[src/rtl/rvc_fetch_aligner_if.sv]
// Handshake bundle between instruction memory, the fetch aligner and decode.
interface rvc_fetch_aligner_if;
  logic        flush;
  logic [31:0] flush_pc;
  logic        in_valid;
  logic        in_ready;
  logic [31:0] in_word;
  logic        out_valid;
  logic        out_ready;
  logic [31:0] out_instr;
  logic [31:0] out_pc;
  logic        out_compressed;
  logic        out_illegal;

  modport slave (
    input  flush, flush_pc, in_valid, in_word, out_ready,
    output in_ready, out_valid, out_instr, out_pc, out_compressed, out_illegal
  );

  modport master (
    output flush, flush_pc, in_valid, in_word, out_ready,
    input  in_ready, out_valid, out_instr, out_pc, out_compressed, out_illegal
  );
endinterface

[src/rtl/rvc_fetch_aligner.sv]
// Halfword-buffered fetch aligner with RV32C expansion; one instruction per cycle to decode.
// Define RVC_SP_EN to expand the stack-pointer forms (C.ADDI4SPN, C.ADDI16SP, C.LWSP, C.SWSP).
module rvc_fetch_aligner #(
  parameter int unsigned HW_DEPTH = 8,
  parameter logic [31:0] PC_RESET = 32'h0000_0000
) (
  input logic                clk,
  input logic                rst,
  rvc_fetch_aligner_if.slave bus
);
  localparam int unsigned PtrW = $clog2(HW_DEPTH);
  localparam int unsigned CntW = $clog2(HW_DEPTH + 1);

  typedef enum logic [0:0] {StRun, StSkip} state_e;

  logic [15:0]     buf_q [HW_DEPTH];
  logic [PtrW-1:0] head_q, head_d, tail_q, tail_d;
  logic [PtrW-1:0] head_p1, head_p2, tail_p1, tail_p2;
  logic [CntW-1:0] count_q, count_d, need, push_amt, pop_amt;
  logic [31:0]     pc_q, pc_d;
  state_e          state_q, state_d;
  logic [15:0]     hw0, hw1;
  logic            is32, valid, push, pop;
  logic [32:0]     exp_c;

  function automatic logic [PtrW-1:0] ptr_inc(input logic [PtrW-1:0] p);
    return (p == PtrW'(HW_DEPTH - 1)) ? '0 : p + PtrW'(1);
  endfunction

  // Returns {illegal, expanded instruction} for a 16-bit parcel.
  function automatic logic [32:0] expand(input logic [15:0] c);
    logic [31:0] r;
    logic        ill;
    logic [4:0]  rd, rs2, rdp, rs1p;
    logic [11:0] imm6;
    logic [20:0] joff;
    logic [12:0] boff;
    r    = '0;
    ill  = 1'b0;
    rd   = c[11:7];
    rs2  = c[6:2];
    rdp  = {2'b01, c[4:2]};
    rs1p = {2'b01, c[9:7]};
    imm6 = {{7{c[12]}}, c[6:2]};
    joff = {{10{c[12]}}, c[8], c[10:9], c[6], c[7], c[2], c[11], c[5:3], 1'b0};
    boff = {{5{c[12]}}, c[6:5], c[2], c[11:10], c[4:3], 1'b0};
    case ({c[1:0], c[15:13]})
      5'b00_000: begin
`ifdef RVC_SP_EN
        r   = {2'b00, c[10:7], c[12:11], c[5], c[6], 2'b00, 5'd2, 3'b000, rdp, 7'b0010011};
        ill = (c[12:5] == 8'h00);
`else
        ill = 1'b1;
`endif
      end
      5'b00_010: r = {5'b0, c[5], c[12:10], c[6], 2'b00, rs1p, 3'b010, rdp, 7'b0000011};
      5'b00_110: r = {5'b0, c[5], c[12], rdp, rs1p, 3'b010, c[11:10], c[6], 2'b00, 7'b0100011};
      5'b01_000: r = {imm6, rd, 3'b000, rd, 7'b0010011};
      5'b01_001: r = {joff[20], joff[10:1], joff[11], joff[19:12], 5'd1, 7'b1101111};
      5'b01_010: r = {imm6, 5'd0, 3'b000, rd, 7'b0010011};
      5'b01_011: begin
        if (rd == 5'd2) begin
`ifdef RVC_SP_EN
          r   = {{3{c[12]}}, c[4:3], c[5], c[2], c[6], 4'b0000, 5'd2, 3'b000, 5'd2, 7'b0010011};
          ill = ({c[12], c[6:2]} == 6'h00);
`else
          ill = 1'b1;
`endif
        end else begin
          r   = {{15{c[12]}}, c[6:2], rd, 7'b0110111};
          ill = ({c[12], c[6:2]} == 6'h00);
        end
      end
      5'b01_100: begin
        unique case (c[11:10])
          2'b00: begin
            r   = {7'b0000000, c[6:2], rs1p, 3'b101, rs1p, 7'b0010011};
            ill = c[12];
          end
          2'b01: begin
            r   = {7'b0100000, c[6:2], rs1p, 3'b101, rs1p, 7'b0010011};
            ill = c[12];
          end
          2'b10: r = {imm6, rs1p, 3'b111, rs1p, 7'b0010011};
          default: begin
            ill = c[12];  // RV64 SUBW/ADDW space
            unique case (c[6:5])
              2'b00:   r = {7'b0100000, rdp, rs1p, 3'b000, rs1p, 7'b0110011};
              2'b01:   r = {7'b0000000, rdp, rs1p, 3'b100, rs1p, 7'b0110011};
              2'b10:   r = {7'b0000000, rdp, rs1p, 3'b110, rs1p, 7'b0110011};
              default: r = {7'b0000000, rdp, rs1p, 3'b111, rs1p, 7'b0110011};
            endcase
          end
        endcase
      end
      5'b01_101: r = {joff[20], joff[10:1], joff[11], joff[19:12], 5'd0, 7'b1101111};
      5'b01_110: r = {boff[12], boff[10:5], 5'd0, rs1p, 3'b000, boff[4:1], boff[11], 7'b1100011};
      5'b01_111: r = {boff[12], boff[10:5], 5'd0, rs1p, 3'b001, boff[4:1], boff[11], 7'b1100011};
      5'b10_000: begin
        r   = {7'b0000000, c[6:2], rd, 3'b001, rd, 7'b0010011};
        ill = c[12];
      end
      5'b10_010: begin
`ifdef RVC_SP_EN
        r   = {4'b0000, c[3:2], c[12], c[6:4], 2'b00, 5'd2, 3'b010, rd, 7'b0000011};
        ill = (rd == 5'd0);
`else
        ill = 1'b1;
`endif
      end
      5'b10_100: begin
        if (!c[12]) begin
          if (rs2 == 5'd0) begin
            r   = {12'h000, rd, 3'b000, 5'd0, 7'b1100111};
            ill = (rd == 5'd0);
          end else begin
            r = {7'b0000000, rs2, 5'd0, 3'b000, rd, 7'b0110011};
          end
        end else if (rs2 == 5'd0) begin
          r = (rd == 5'd0) ? 32'h0010_0073 : {12'h000, rd, 3'b000, 5'd1, 7'b1100111};
        end else begin
          r = {7'b0000000, rs2, rd, 3'b000, rd, 7'b0110011};
        end
      end
      5'b10_110: begin
`ifdef RVC_SP_EN
        r = {4'b0000, c[8:7], c[12], rs2, 5'd2, 3'b010, c[11:9], 2'b00, 7'b0100011};
`else
        ill = 1'b1;
`endif
      end
      default: ill = 1'b1;  // FP loads/stores and reserved quadrant-0 slot
    endcase
    if (c == 16'h0000) ill = 1'b1;
    if (ill) r = {16'h0000, c};
    return {ill, r};
  endfunction

  assign head_p1 = ptr_inc(head_q);
  assign head_p2 = ptr_inc(head_p1);
  assign tail_p1 = ptr_inc(tail_q);
  assign tail_p2 = ptr_inc(tail_p1);

  assign hw0  = buf_q[head_q];
  assign hw1  = buf_q[head_p1];
  assign is32 = (hw0[1:0] == 2'b11);
  assign need = is32 ? CntW'(2) : CntW'(1);

  assign valid        = (count_q >= need) && !bus.flush;
  assign bus.in_ready = (count_q <= CntW'(HW_DEPTH - 2)) && !bus.flush;
  assign push         = bus.in_valid && bus.in_ready;
  assign pop          = valid && bus.out_ready;
  assign push_amt     = !push ? '0 : (state_q == StSkip) ? CntW'(1) : CntW'(2);
  assign pop_amt      = pop ? need : '0;
  assign exp_c        = expand(hw0);

  always_comb begin
    head_d  = head_q;
    tail_d  = tail_q;
    count_d = count_q;
    pc_d    = pc_q;
    state_d = state_q;
    if (bus.flush) begin
      head_d  = '0;
      tail_d  = '0;
      count_d = '0;
      pc_d    = {bus.flush_pc[31:1], 1'b0};
      state_d = bus.flush_pc[1] ? StSkip : StRun;
    end else begin
      if (push) begin
        tail_d  = (state_q == StSkip) ? tail_p1 : tail_p2;
        state_d = StRun;
      end
      if (pop) begin
        head_d = is32 ? head_p2 : head_p1;
        pc_d   = pc_q + (is32 ? 32'd4 : 32'd2);
      end
      count_d = count_q + push_amt - pop_amt;
    end
  end

  always_ff @(posedge clk) begin
    if (rst) begin
      head_q  <= '0;
      tail_q  <= '0;
      count_q <= '0;
      pc_q    <= PC_RESET;
      state_q <= StRun;
    end else begin
      head_q  <= head_d;
      tail_q  <= tail_d;
      count_q <= count_d;
      pc_q    <= pc_d;
      state_q <= state_d;
    end
  end

  // Slot contents need no reset: count gates every read.
  always_ff @(posedge clk) begin
    if (push) begin
      if (state_q == StSkip) begin
        buf_q[tail_q] <= bus.in_word[31:16];
      end else begin
        buf_q[tail_q]  <= bus.in_word[15:0];
        buf_q[tail_p1] <= bus.in_word[31:16];
      end
    end
  end

  always_comb begin
    bus.out_valid      = valid;
    bus.out_pc         = pc_q;
    bus.out_instr      = '0;
    bus.out_compressed = 1'b0;
    bus.out_illegal    = 1'b0;
    if (valid) begin
      if (is32) begin
        bus.out_instr = {hw1, hw0};
      end else begin
        bus.out_instr      = exp_c[31:0];
        bus.out_compressed = 1'b1;
        bus.out_illegal    = exp_c[32];
      end
    end
  end
endmodule

[src/flat_wrapper.sv]
// flat-port wrapper written by rule: the top's interface ports become plain ports
module rvc_fetch_aligner_flat 
#(
  parameter int unsigned HW_DEPTH = 8,
  parameter logic [31:0] PC_RESET = 32'h0000_0000
)
  (clk, rst, bus_flush, bus_flush_pc, bus_in_valid, bus_in_word, bus_out_ready, bus_in_ready, bus_out_valid, bus_out_instr, bus_out_pc, bus_out_compressed, bus_out_illegal);
  rvc_fetch_aligner_if bus_i ();
  input logic clk;
  input logic rst;
  input wire logic [$bits(bus_i.flush)-1:0] bus_flush;
  input wire logic [$bits(bus_i.flush_pc)-1:0] bus_flush_pc;
  input wire logic [$bits(bus_i.in_valid)-1:0] bus_in_valid;
  input wire logic [$bits(bus_i.in_word)-1:0] bus_in_word;
  input wire logic [$bits(bus_i.out_ready)-1:0] bus_out_ready;
  output wire logic [$bits(bus_i.in_ready)-1:0] bus_in_ready;
  output wire logic [$bits(bus_i.out_valid)-1:0] bus_out_valid;
  output wire logic [$bits(bus_i.out_instr)-1:0] bus_out_instr;
  output wire logic [$bits(bus_i.out_pc)-1:0] bus_out_pc;
  output wire logic [$bits(bus_i.out_compressed)-1:0] bus_out_compressed;
  output wire logic [$bits(bus_i.out_illegal)-1:0] bus_out_illegal;
  assign bus_i.flush = bus_flush;
  assign bus_i.flush_pc = bus_flush_pc;
  assign bus_i.in_valid = bus_in_valid;
  assign bus_i.in_word = bus_in_word;
  assign bus_i.out_ready = bus_out_ready;
  assign bus_in_ready = bus_i.in_ready;
  assign bus_out_valid = bus_i.out_valid;
  assign bus_out_instr = bus_i.out_instr;
  assign bus_out_pc = bus_i.out_pc;
  assign bus_out_compressed = bus_i.out_compressed;
  assign bus_out_illegal = bus_i.out_illegal;
  rvc_fetch_aligner #(.HW_DEPTH(HW_DEPTH), .PC_RESET(PC_RESET)) u_core (.clk(clk), .rst(rst), .bus(bus_i));
endmodule
[config.mk]
export PLATFORM = ihp-sg13g2
export DESIGN_NAME = rvc_fetch_aligner_flat
export DESIGN_NICKNAME = d
export VERILOG_FILES = /design/src/rtl/rvc_fetch_aligner_if.sv /design/src/rtl/rvc_fetch_aligner.sv /design/src/flat_wrapper.sv
export SDC_FILE = /design/constraint.sdc
export NUM_CORES = 1
export LEC_CHECK = 0
export BUFFER_PORTS_ARGS = -buffer_cell sg13g2_buf_2
export CAP_MARGIN = 20
export CORE_MARGIN = 20
export CORE_UTILIZATION = 45
export CTS_BUF_LIST = sg13g2_buf_8
export CTS_CLUSTER_SIZE = 7
export DETAILED_ROUTE_END_ITERATION = 10
export HOLD_SLACK_MARGIN = 0.15
export PLACE_DENSITY = 0.62
export SLEW_MARGIN = 20
export SYNTH_ARGS = -nofsm -noshare
export SYNTH_HDL_FRONTEND = slang
export SYNTH_SLANG_ARGS = --single-unit
[constraint.sdc]
create_clock -name clk -period 2.95 [get_ports clk]
set_input_delay 0.295 -clock clk [delete_from_list [all_inputs] [get_ports clk]]
set_output_delay 0.295 -clock clk [all_outputs]
set_load 0.05 [all_outputs]
==> impl_summary.log, run 1 <==
INFO  metric dp.final_hpwl = 42800 um
INFO  metric clk-insertion-delay-late = 310 ps
INFO  metric crit_top_cell = sg13g2_buf_2
INFO  metric hold_depth = 3
INFO  metric pin_count = 137
INFO  metric cp-end-kind = output pin
INFO  metric cp_slowest_stage_delay = 250 ps
INFO  metric grt_pass1_vias = 11200
INFO  metric crit_path_cell_trace = buf_8, buf_2, mux4_1, mux2_2, nor2_2, nand4_1, a21oi_2, nand3_1, buf_2, buf_1, nor2b_1, nor3_1, buf_2
INFO  metric ys_seq_elements = 173
INFO  metric multi_input_area = 0.0112 mm^2
INFO  metric drt_iter0_drc = 739
INFO  metric final_antenna_net_count = 0
INFO  metric failed_checks = fanout limit
INFO  metric timing.fmax = 358 MHz
INFO  metric clk_pin_slew = 30 ps
INFO  metric run_status = finished with violations
INFO  metric place.port_buffers = 134
INFO  metric pin_count_of_the_biggest_net_entering_global_routing = 17
INFO  metric slew_headroom = 73.6%
INFO  metric synthDominantCellAreaShare = 38.9%
INFO  metric yosys.area.top_type = sg13g2_dfrbpq_1
INFO  metric core = 0.0474 mm^2
INFO  metric r2r_setup_slk = 820 ps
INFO  metric design.final.nets = 1800
INFO  metric drt_pre_antenna_iters = 5
INFO  metric detailedPlace.worstSlack = 224 ps
INFO  metric cell_at_the_root_of_the_clock_tree = sg13g2_buf_8
INFO  metric report.final.hold_viol_count = 0
INFO  metric htree_num_levels = 5
INFO  metric remaining_drc_errors = 0
INFO  metric finalCriticalPeriod = 2790 ps
INFO  metric layout-drive-gt1-share = 12.9%
INFO  metric tns = 0 ps
INFO  metric total_leakage_power = 1.50 uW
INFO  metric clk_path_buf_depth = 3
INFO  metric grt_pass1_wl = 83200 um
INFO  metric worst_slew_pin_slew = 663 ps
INFO  metric clkSinkCount = 173
INFO  metric route.final.wire_length = 55500 um
INFO  metric grt_antenna_before_repair = 0
INFO  metric final_count_of_negative_setup_slack_endpoints = 0
INFO  metric number_of_maximum_capacitance_violations = 0
INFO  metric fp.dieH = 260 um
INFO  metric metal4_wirelength = 2730 um
INFO  metric gp_congestion = 0.546
INFO  metric route.layer.metal2.wl = 26900 um
INFO  metric finish.instance_area = 0.0253 mm^2
INFO  metric placement.cell_area = 0.0238 mm^2
INFO  metric dieArea = 0.0676 mm^2
INFO  metric via_count = 11200
INFO  metric global_route.overflow_total = 0
INFO  metric initial_utilization = 46.0%
INFO  metric tritoncts = done
INFO  metric synth_cells = 1383
INFO  metric std_cell_rows = 57
INFO  metric die_w = 260 um
INFO  metric synth-warning-count = 1
INFO  metric element_type_at_the_critical_path_start = register
INFO  metric crit_required = 2650 ps
INFO  metric synthTopCellsByArea = sg13g2_dfrbpq_1 (39%), sg13g2_mux4_1 (10%), sg13g2_o21ai_1 (5.9%)
INFO  metric hp-class = in2reg
INFO  metric synth_ff_type = sg13g2_dfrbpq_1
INFO  metric detail_route.vias_per_cell = 6.42
INFO  metric pnr_worst_setup_slack = 161 ps
INFO  metric insertedDiodeCount = 0
INFO  metric path_class = reg2out
INFO  metric groute.usage.overall = 10.7%
INFO  metric tritoncts.num_buffers = 49
INFO  metric timing.final.max_slew_violations = 0
INFO  metric pwr_density_cell = 262 mW/mm^2
INFO  metric avgSynthCellArea = 15.8 um^2
INFO  metric synth-seq-area-share = 38.9%
INFO  metric areaGrowthSynthToFinish = 16.2%
INFO  metric fillCellCount = 2716
INFO  metric reg2regPathDepth = 12
INFO  metric max_ir_drop_vdd = 0.00473 V
INFO  metric metal3_wirelength = 25900 um
INFO  metric synthesis.area = 0.0218 mm^2
INFO  metric cpMaxStageDelayCell = sg13g2_dfrbpq_2
INFO  metric cp_max_fo = 8
INFO  metric n_tap_cell = 0
INFO  metric route.detailed.wl_per_inst = 31.9 um
INFO  metric drv_fanout = 1
INFO  metric synth_cell_types = 37
INFO  metric fin_skew = 8.67 ps
INFO  metric timing.final.crit_share = 94.6%
INFO  metric ff_latch_area = 0.00848 mm^2
INFO  metric cp_data_arrival_time = 2490 ps
logic make-up after synthesis:
group / Yosys count / synth area share (%)
other: 2 / 0.0666
buffers and inverters: 272 / 9.66
AOI/OAI and AO/OA: 353 / 16.5
and+or+nand+nor: 426 / 16.8
xor gates and xnor gates: 33 / 2.20
DFF: 173 / 38.9
muxes: 124 / 15.8
report_power, final:
part	total, uW	internal (uW)	switching [uW]
clock	1970	1230	737
combinational	1080	444	640
sequential	3590	3440	142
per-layer routing:
metal,up-vias,part of all wire (%),track usage [%]
Metal2,5193,48,25.2
Metal3,403,47,17.9
Metal4,0,4.9,0.242
Metal1,5587,-,-
Metal5,-,0,0
critical path, delay by kind of cell, from the launching register on:
family | cells | cell delay [ps]
AND/OR/NAND/NOR | 5 | 720
buffers and inverters | 5 | 710
multiplexers | 2 | 370
flip-flops | 1 | 250
AO/OA/AOI/OAI | 1 | 120
synth_stat cells (3+ instances only):
master           number
sg13g2_a21o_1        13
sg13g2_nand2_1       94
sg13g2_buf_1        122
sg13g2_buf_8          6
sg13g2_nor2_1       109
sg13g2_or3_1          3
sg13g2_nand4_1       14
sg13g2_mux4_1        60
sg13g2_or2_1         18
sg13g2_and2_1        36
sg13g2_nor3_1        29
sg13g2_buf_16         3
sg13g2_and3_1         6
sg13g2_a221oi_1      34
sg13g2_nor3_2         6
sg13g2_nand3_1       32
sg13g2_dfrbpq_1     173
sg13g2_o21ai_1      141
sg13g2_nor4_1         8
sg13g2_buf_4         10
sg13g2_buf_2         23
sg13g2_xor2_1         5
sg13g2_xnor2_1       28
sg13g2_nand2b_1      30
sg13g2_mux2_1        62
sg13g2_a22oi_1       91
sg13g2_inv_1        108
sg13g2_nor2b_1       33
sg13g2_a21oi_1       73
flip-flops by register name, indices dropped and copies added, names as in the netlist, named ones only:
| register | flops |
|---|---|
| u_core.buf_q | 128 |
| u_core.bus.out_pc | 31 |
| u_core.count_q | 4 |
| u_core.head_q | 3 |
| u_core.state_q | 1 |
| u_core.tail_q | 3 |
per-stage QoR:
step                      util (%)  cells  total power (uW)  hold WS [ps]
after floorplan                  -   1555              4390           272
after global placement        50.3   1663              4640           285
after detailed placement      50.3   1663              4660           293
after CTS                     53.1   1731              6630           152
after global routing          53.4   1742              6870           161
final                         53.4   1742              6640           174
area by class of cell:
class,instances,share of cell area [%]
multi-input cells,936,44.3
flip-flops and latches,173,33.5
repair buffers,289,10.0
tie cells,174,4.99
clock buffers,49,4.57
inverters,108,2.32
clock inverters,13,0.280
timing repair:
action                     in CTS  in global routing
pin swaps                       0                  4
setup buffers                   0                 10
hold buffers                    6                  1
setup endpoints to repair      16                 18
hold endpoints to repair        6                  1
gates resized for setup         2                  8
path summary, 6_finish.rpt:
check | from | endpoint
setup / recovery | register | bus_out_instr[4]
hold / removal | bus_flush_pc[7] | u_core.bus.out_pc[7]$_SDFFE_PP0P_
setup reg to reg | register | u_core.count_q[1]$_SDFF_PP0_
hold reg to reg | u_core.buf_q[1][9]$_DFFE_PP_ | u_core.buf_q[1][9]$_DFFE_PP_
placed cells by master (no fill, tap or decap), types with 55 or more instances in the layout:
cell,count
sg13g2_a21oi_1,73
sg13g2_a22oi_1,91
sg13g2_buf_1,127
sg13g2_buf_2,148
sg13g2_buf_8,55
sg13g2_dfrbpq_1,170
sg13g2_inv_1,121
sg13g2_mux2_1,61
sg13g2_mux4_1,60
sg13g2_nand2_1,94
sg13g2_nor2_1,108
sg13g2_o21ai_1,141
sg13g2_tiehi,173
Power figures use the tool's default switching activity.
==> inputs of run 2 (changes only) <==
ABC_AREA = 1   (was default)
CORE_ASPECT_RATIO = 0.9   (was default)
==> impl_summary.log, run 2 <==
INFO  metric clkSinkCount = 173 (unchanged)
INFO  metric fillCellCount = 2681 (was 2716)
INFO  metric yosys.area.top_type = sg13g2_dfrbpq_1 (unchanged)
INFO  metric most_utilized_layer_in_the_global_route_result = Metal2 (unchanged)
INFO  metric remaining_drc_errors = 0 (unchanged)
INFO  metric initial_utilization = 46.2% (was 46.0%)
INFO  metric fp.dieH = 246 um (was 260 um)
INFO  metric finalCriticalPeriod = 2930 ps (was 2790 ps)
INFO  metric post-place-cells = 2067 (was 1663)
INFO  metric max_ir_drop_vdd = 0.00804 V (was 0.00473 V)
INFO  metric cp_data_arrival_time = 2630 ps (was 2490 ps)
INFO  metric synthTopCellsByArea = sg13g2_dfrbpq_1 (40%), sg13g2_o21ai_1 (9.7%), sg13g2_nand2_1 (8.6%) (was sg13g2_dfrbpq_1 (39%), sg13g2_mux4_1 (10%), sg13g2_o21ai_1 (5.9%))
INFO  metric timing.final.crit_share = 99.3% (was 94.6%)
INFO  metric place.port_buffers = 134 (unchanged)
INFO  metric synth_cell_types = 31 (was 37)
INFO  metric pwr_density_cell = 264 mW/mm^2 (was 262 mW/mm^2)
INFO  metric timing.final.max_slew_violations = 0 (unchanged)
INFO  metric finish.instance_area = 0.0263 mm^2 (was 0.0253 mm^2)
INFO  metric fin_cells = 2174 (was 1742)
INFO  metric report.final.hold_viol_count = 0 (unchanged)
INFO  metric grt_pass1_wl = 94400 um (was 83200 um)
INFO  metric global_route.overflow_total = 0 (unchanged)
INFO  metric crit_required = 2650 ps (about the same)
INFO  metric route.detailed.wl_per_inst = 29.3 um (was 31.9 um)
INFO  metric groute.usage.overall = 12.3% (was 10.7%)
INFO  metric synthDominantCellAreaShare = 40.1% (was 38.9%)
INFO  metric die_w = 268 um (was 260 um)
INFO  metric path_class = reg2out (unchanged)
INFO  metric largest_register_ffs = 128 (unchanged)
INFO  metric cp_slowest_stage_delay = 200 ps (was 250 ps)
INFO  metric clk-insertion-delay-late = 310 ps (about the same)
INFO  metric element_type_at_the_critical_path_start = register (unchanged)
INFO  metric dieArea = 0.0659 mm^2 (was 0.0676 mm^2)
INFO  metric detailedPlace.worstSlack = 91.2 ps (was 224 ps)
INFO  metric final_antenna_net_count = 0 (unchanged)
INFO  metric drt_pre_antenna_iters = 5 (unchanged)
INFO  metric cp_max_fo = 8 (unchanged)
INFO  metric slew_headroom = 78.8% (was 73.6%)
INFO  metric total_leakage_power = 1.32 uW (was 1.50 uW)
INFO  metric n_tap_cell = 0 (unchanged)
INFO  metric metal4_layer_usage_reported_by_global_route = 0.324% (was 0.242%)
INFO  metric crit_top_cell = sg13g2_buf_1 (was sg13g2_buf_2)
INFO  metric power = 6940 uW (was 6640 uW)
INFO  metric placement.cell_area = 0.0241 mm^2 (was 0.0238 mm^2)
INFO  metric run_status = finished with violations (unchanged)
INFO  metric number_of_maximum_capacitance_violations = 0 (unchanged)
INFO  metric clk_path_buf_depth = 3 (unchanged)
INFO  metric gp_congestion = 0.513 (was 0.546)
INFO  metric synth_ff_type = sg13g2_dfrbpq_1 (unchanged)
INFO  metric most_common_cell_after_layout_fill_and_taps_aside = sg13g2_nand2_1 (was sg13g2_tiehi)
INFO  metric setup_repair_after_global_routing_missed_its_margin = true
INFO  metric ys_seq_elements = 173 (unchanged)
INFO  metric via_count = 13500 (was 11200)
INFO  metric top_register = u_core.buf_q (unchanged)
INFO  metric yosys.cell_count.top_type = sg13g2_nand2_1 (was sg13g2_dfrbpq_1)
INFO  metric hp-class = in2reg (unchanged)
INFO  metric pin_count_of_the_biggest_net_entering_global_routing = 17 (unchanged)
INFO  metric dp.final_hpwl = 49900 um (was 42800 um)
INFO  metric insertedDiodeCount = 0 (unchanged)
INFO  metric route.final.wire_length = 63800 um (was 55500 um)
INFO  metric drt_iter0_drc = 1065 (was 739)
INFO  metric fin_skew = 9.40 ps (was 8.67 ps)
INFO  metric final_count_of_negative_setup_slack_endpoints = 0 (unchanged)
INFO  metric grt_pass1_vias = 13000 (was 11200)
INFO  metric pin_count = 137 (unchanged)
INFO  metric worst_slew_pin_slew = 532 ps (was 663 ps)
INFO  metric synth_cells = 1686 (was 1383)
INFO  metric tritoncts.num_buffers = 49 (unchanged)
INFO  metric synthesis.area = 0.0211 mm^2 (was 0.0218 mm^2)
INFO  metric metal2_usage = 28.7% (was 25.2%)
INFO  metric tritoncts = done (unchanged)
INFO  metric synth-seq-area-share = 40.1% (was 38.9%)
INFO  metric synth-warning-count = 1 (unchanged)
INFO  metric areaGrowthSynthToFinish = 24.7% (was 16.2%)
INFO  metric final_cell_mix = sg13g2_nand2_1 (241), sg13g2_o21ai_1 (225), sg13g2_inv_1 (209) (was sg13g2_tiehi (173), sg13g2_dfrbpq_1 (170), sg13g2_buf_2 (148))
INFO  metric synth_commonest_cells = sg13g2_nand2_1 (250), sg13g2_o21ai_1 (225), sg13g2_inv_1 (207) (was sg13g2_dfrbpq_1 (173), sg13g2_o21ai_1 (141), sg13g2_buf_1 (122))
INFO  metric global_route.usage.metal3 = 21.1% (was 17.9%)
INFO  metric avgSynthCellArea = 12.5 um^2 (was 15.8 um^2)
INFO  metric layout-drive-gt1-share = 13.7% (was 12.9%)
INFO  metric std_cell_rows = 53 (was 57)
INFO  metric htree_num_levels = 5 (unchanged)
INFO  metric grt_antenna_before_repair = 0 (unchanged)
INFO  metric detail_route.vias_per_cell = 6.21 (was 6.42)
INFO  metric cell_at_the_root_of_the_clock_tree = sg13g2_buf_8 (unchanged)
INFO  metric drv_fanout = 1 (unchanged)
INFO  metric timing.fmax = 342 MHz (was 358 MHz)
INFO  metric failed_checks = fanout limit (unchanged)
INFO  metric clk_pin_slew = 30 ps (about the same)
INFO  metric pnr_worst_setup_slack = 21.8 ps (was 161 ps)
INFO  metric cpMaxStageDelayCell = sg13g2_dfrbpq_1 (was sg13g2_dfrbpq_2)
INFO  metric core = 0.0457 mm^2 (was 0.0474 mm^2)
INFO  metric cp-end-kind = output pin (unchanged)
INFO  metric design.final.nets = 2232 (was 1800)
-- run 2: cell types whose count changed in the layout (fill, tap and decap cells not counted), sizes merged, moves of 18 or more --
| cell | previous run | this run |
|---|---|---|
| xnor2 | 28 | 8 |
| or2 | 18 | 0 |
| buf | 331 | 422 |
| and2 | 36 | 14 |
| a22oi | 91 | 119 |
| o21ai | 141 | 225 |
| mux2 | 64 | 1 |
| inv | 121 | 223 |
| a21oi | 74 | 189 |
| nor2 | 111 | 165 |
| mux4 | 60 | 0 |
| nand3 | 32 | 70 |
| nand2 | 94 | 255 |
-- run 2: timing repair --
item                                    4_1_cts  5_1_grt
pin swaps                                     2       24
endpoints found under the setup margin       33       43
resized for setup                            37       93
hold buffers                                  3        1
cloned                                        0        0
hold endpoints to repair                      3        1
setup buffers                                 2       41
-- run 2: cells by family after synthesis --
family,share of synthesized area (%)
buf+inv,9.85
flops,40.1
other cells,0.0687
xor+xnor,0.550
compound gates,27.2
mux,0.0859
simple gates,22.1
-- run 2: final cells by class --
cell class              instances  area (um^2)  area share, %
repair buffers                377         3470           13.2
tie cells                     174         1260           4.80
inverters                     210         1180           4.49
multi-input cells            1178        10700           40.7
flip-flops and latches        173         8480           32.2
clock inverters                13         70.8          0.269
clock buffers                  49         1160           4.39
-- run 2: per-layer routing --
metal	wire length [um]	up-vias	part of all wire, %
Metal2	29200	6115	46
Metal5	397	-	0.62
Metal3	29500	704	46
Metal1	-	6635	-
Metal4	4650	42	7.3
-- run 2: worst paths after layout --
| kind | start | end | slack [ps] | cells after the start |
|---|---|---|---|---|
| setup / recovery | register | bus_out_instr[4] | 20 | 26 |
| hold / removal | bus_flush_pc[1] | u_core.state_q$_SDFFE_PP0P_ | 200 | 3 |
| setup reg to reg | register | u_core.bus.out_pc[30]$_SDFFE_PP0P_ | 150 | 24 |
| hold reg to reg | u_core.buf_q[5][7]$_DFFE_PP_ | u_core.buf_q[5][7]$_DFFE_PP_ | 320 | 2 |
-- run 2: metrics by stage --
step                      hold slack [ps]  setup TNS [ps]  utilization, %
after CTS                             155               0            55.9
after detailed placement              308               0            52.8
after floorplan                       283               0               -
after global routing                  170           -1360            57.7
final                                 198               0            57.7
after global placement                304               0            52.8
-- run 2: critical path, delay by kind of cell, from the launching register on --
family | cells | cell delay [ps]
flops | 1 | 200
buf+inv | 16 | 1260
compound gates | 4 | 350
simple gates | 6 | 500
-- run 2: where the power goes --
| group | switching (uW) | internal (uW) |
|---|---|---|
| clock network | 776 | 1230 |
| logic | 795 | 444 |
| registers | 153 | 3540 |
| total | 1720 | 5220 |
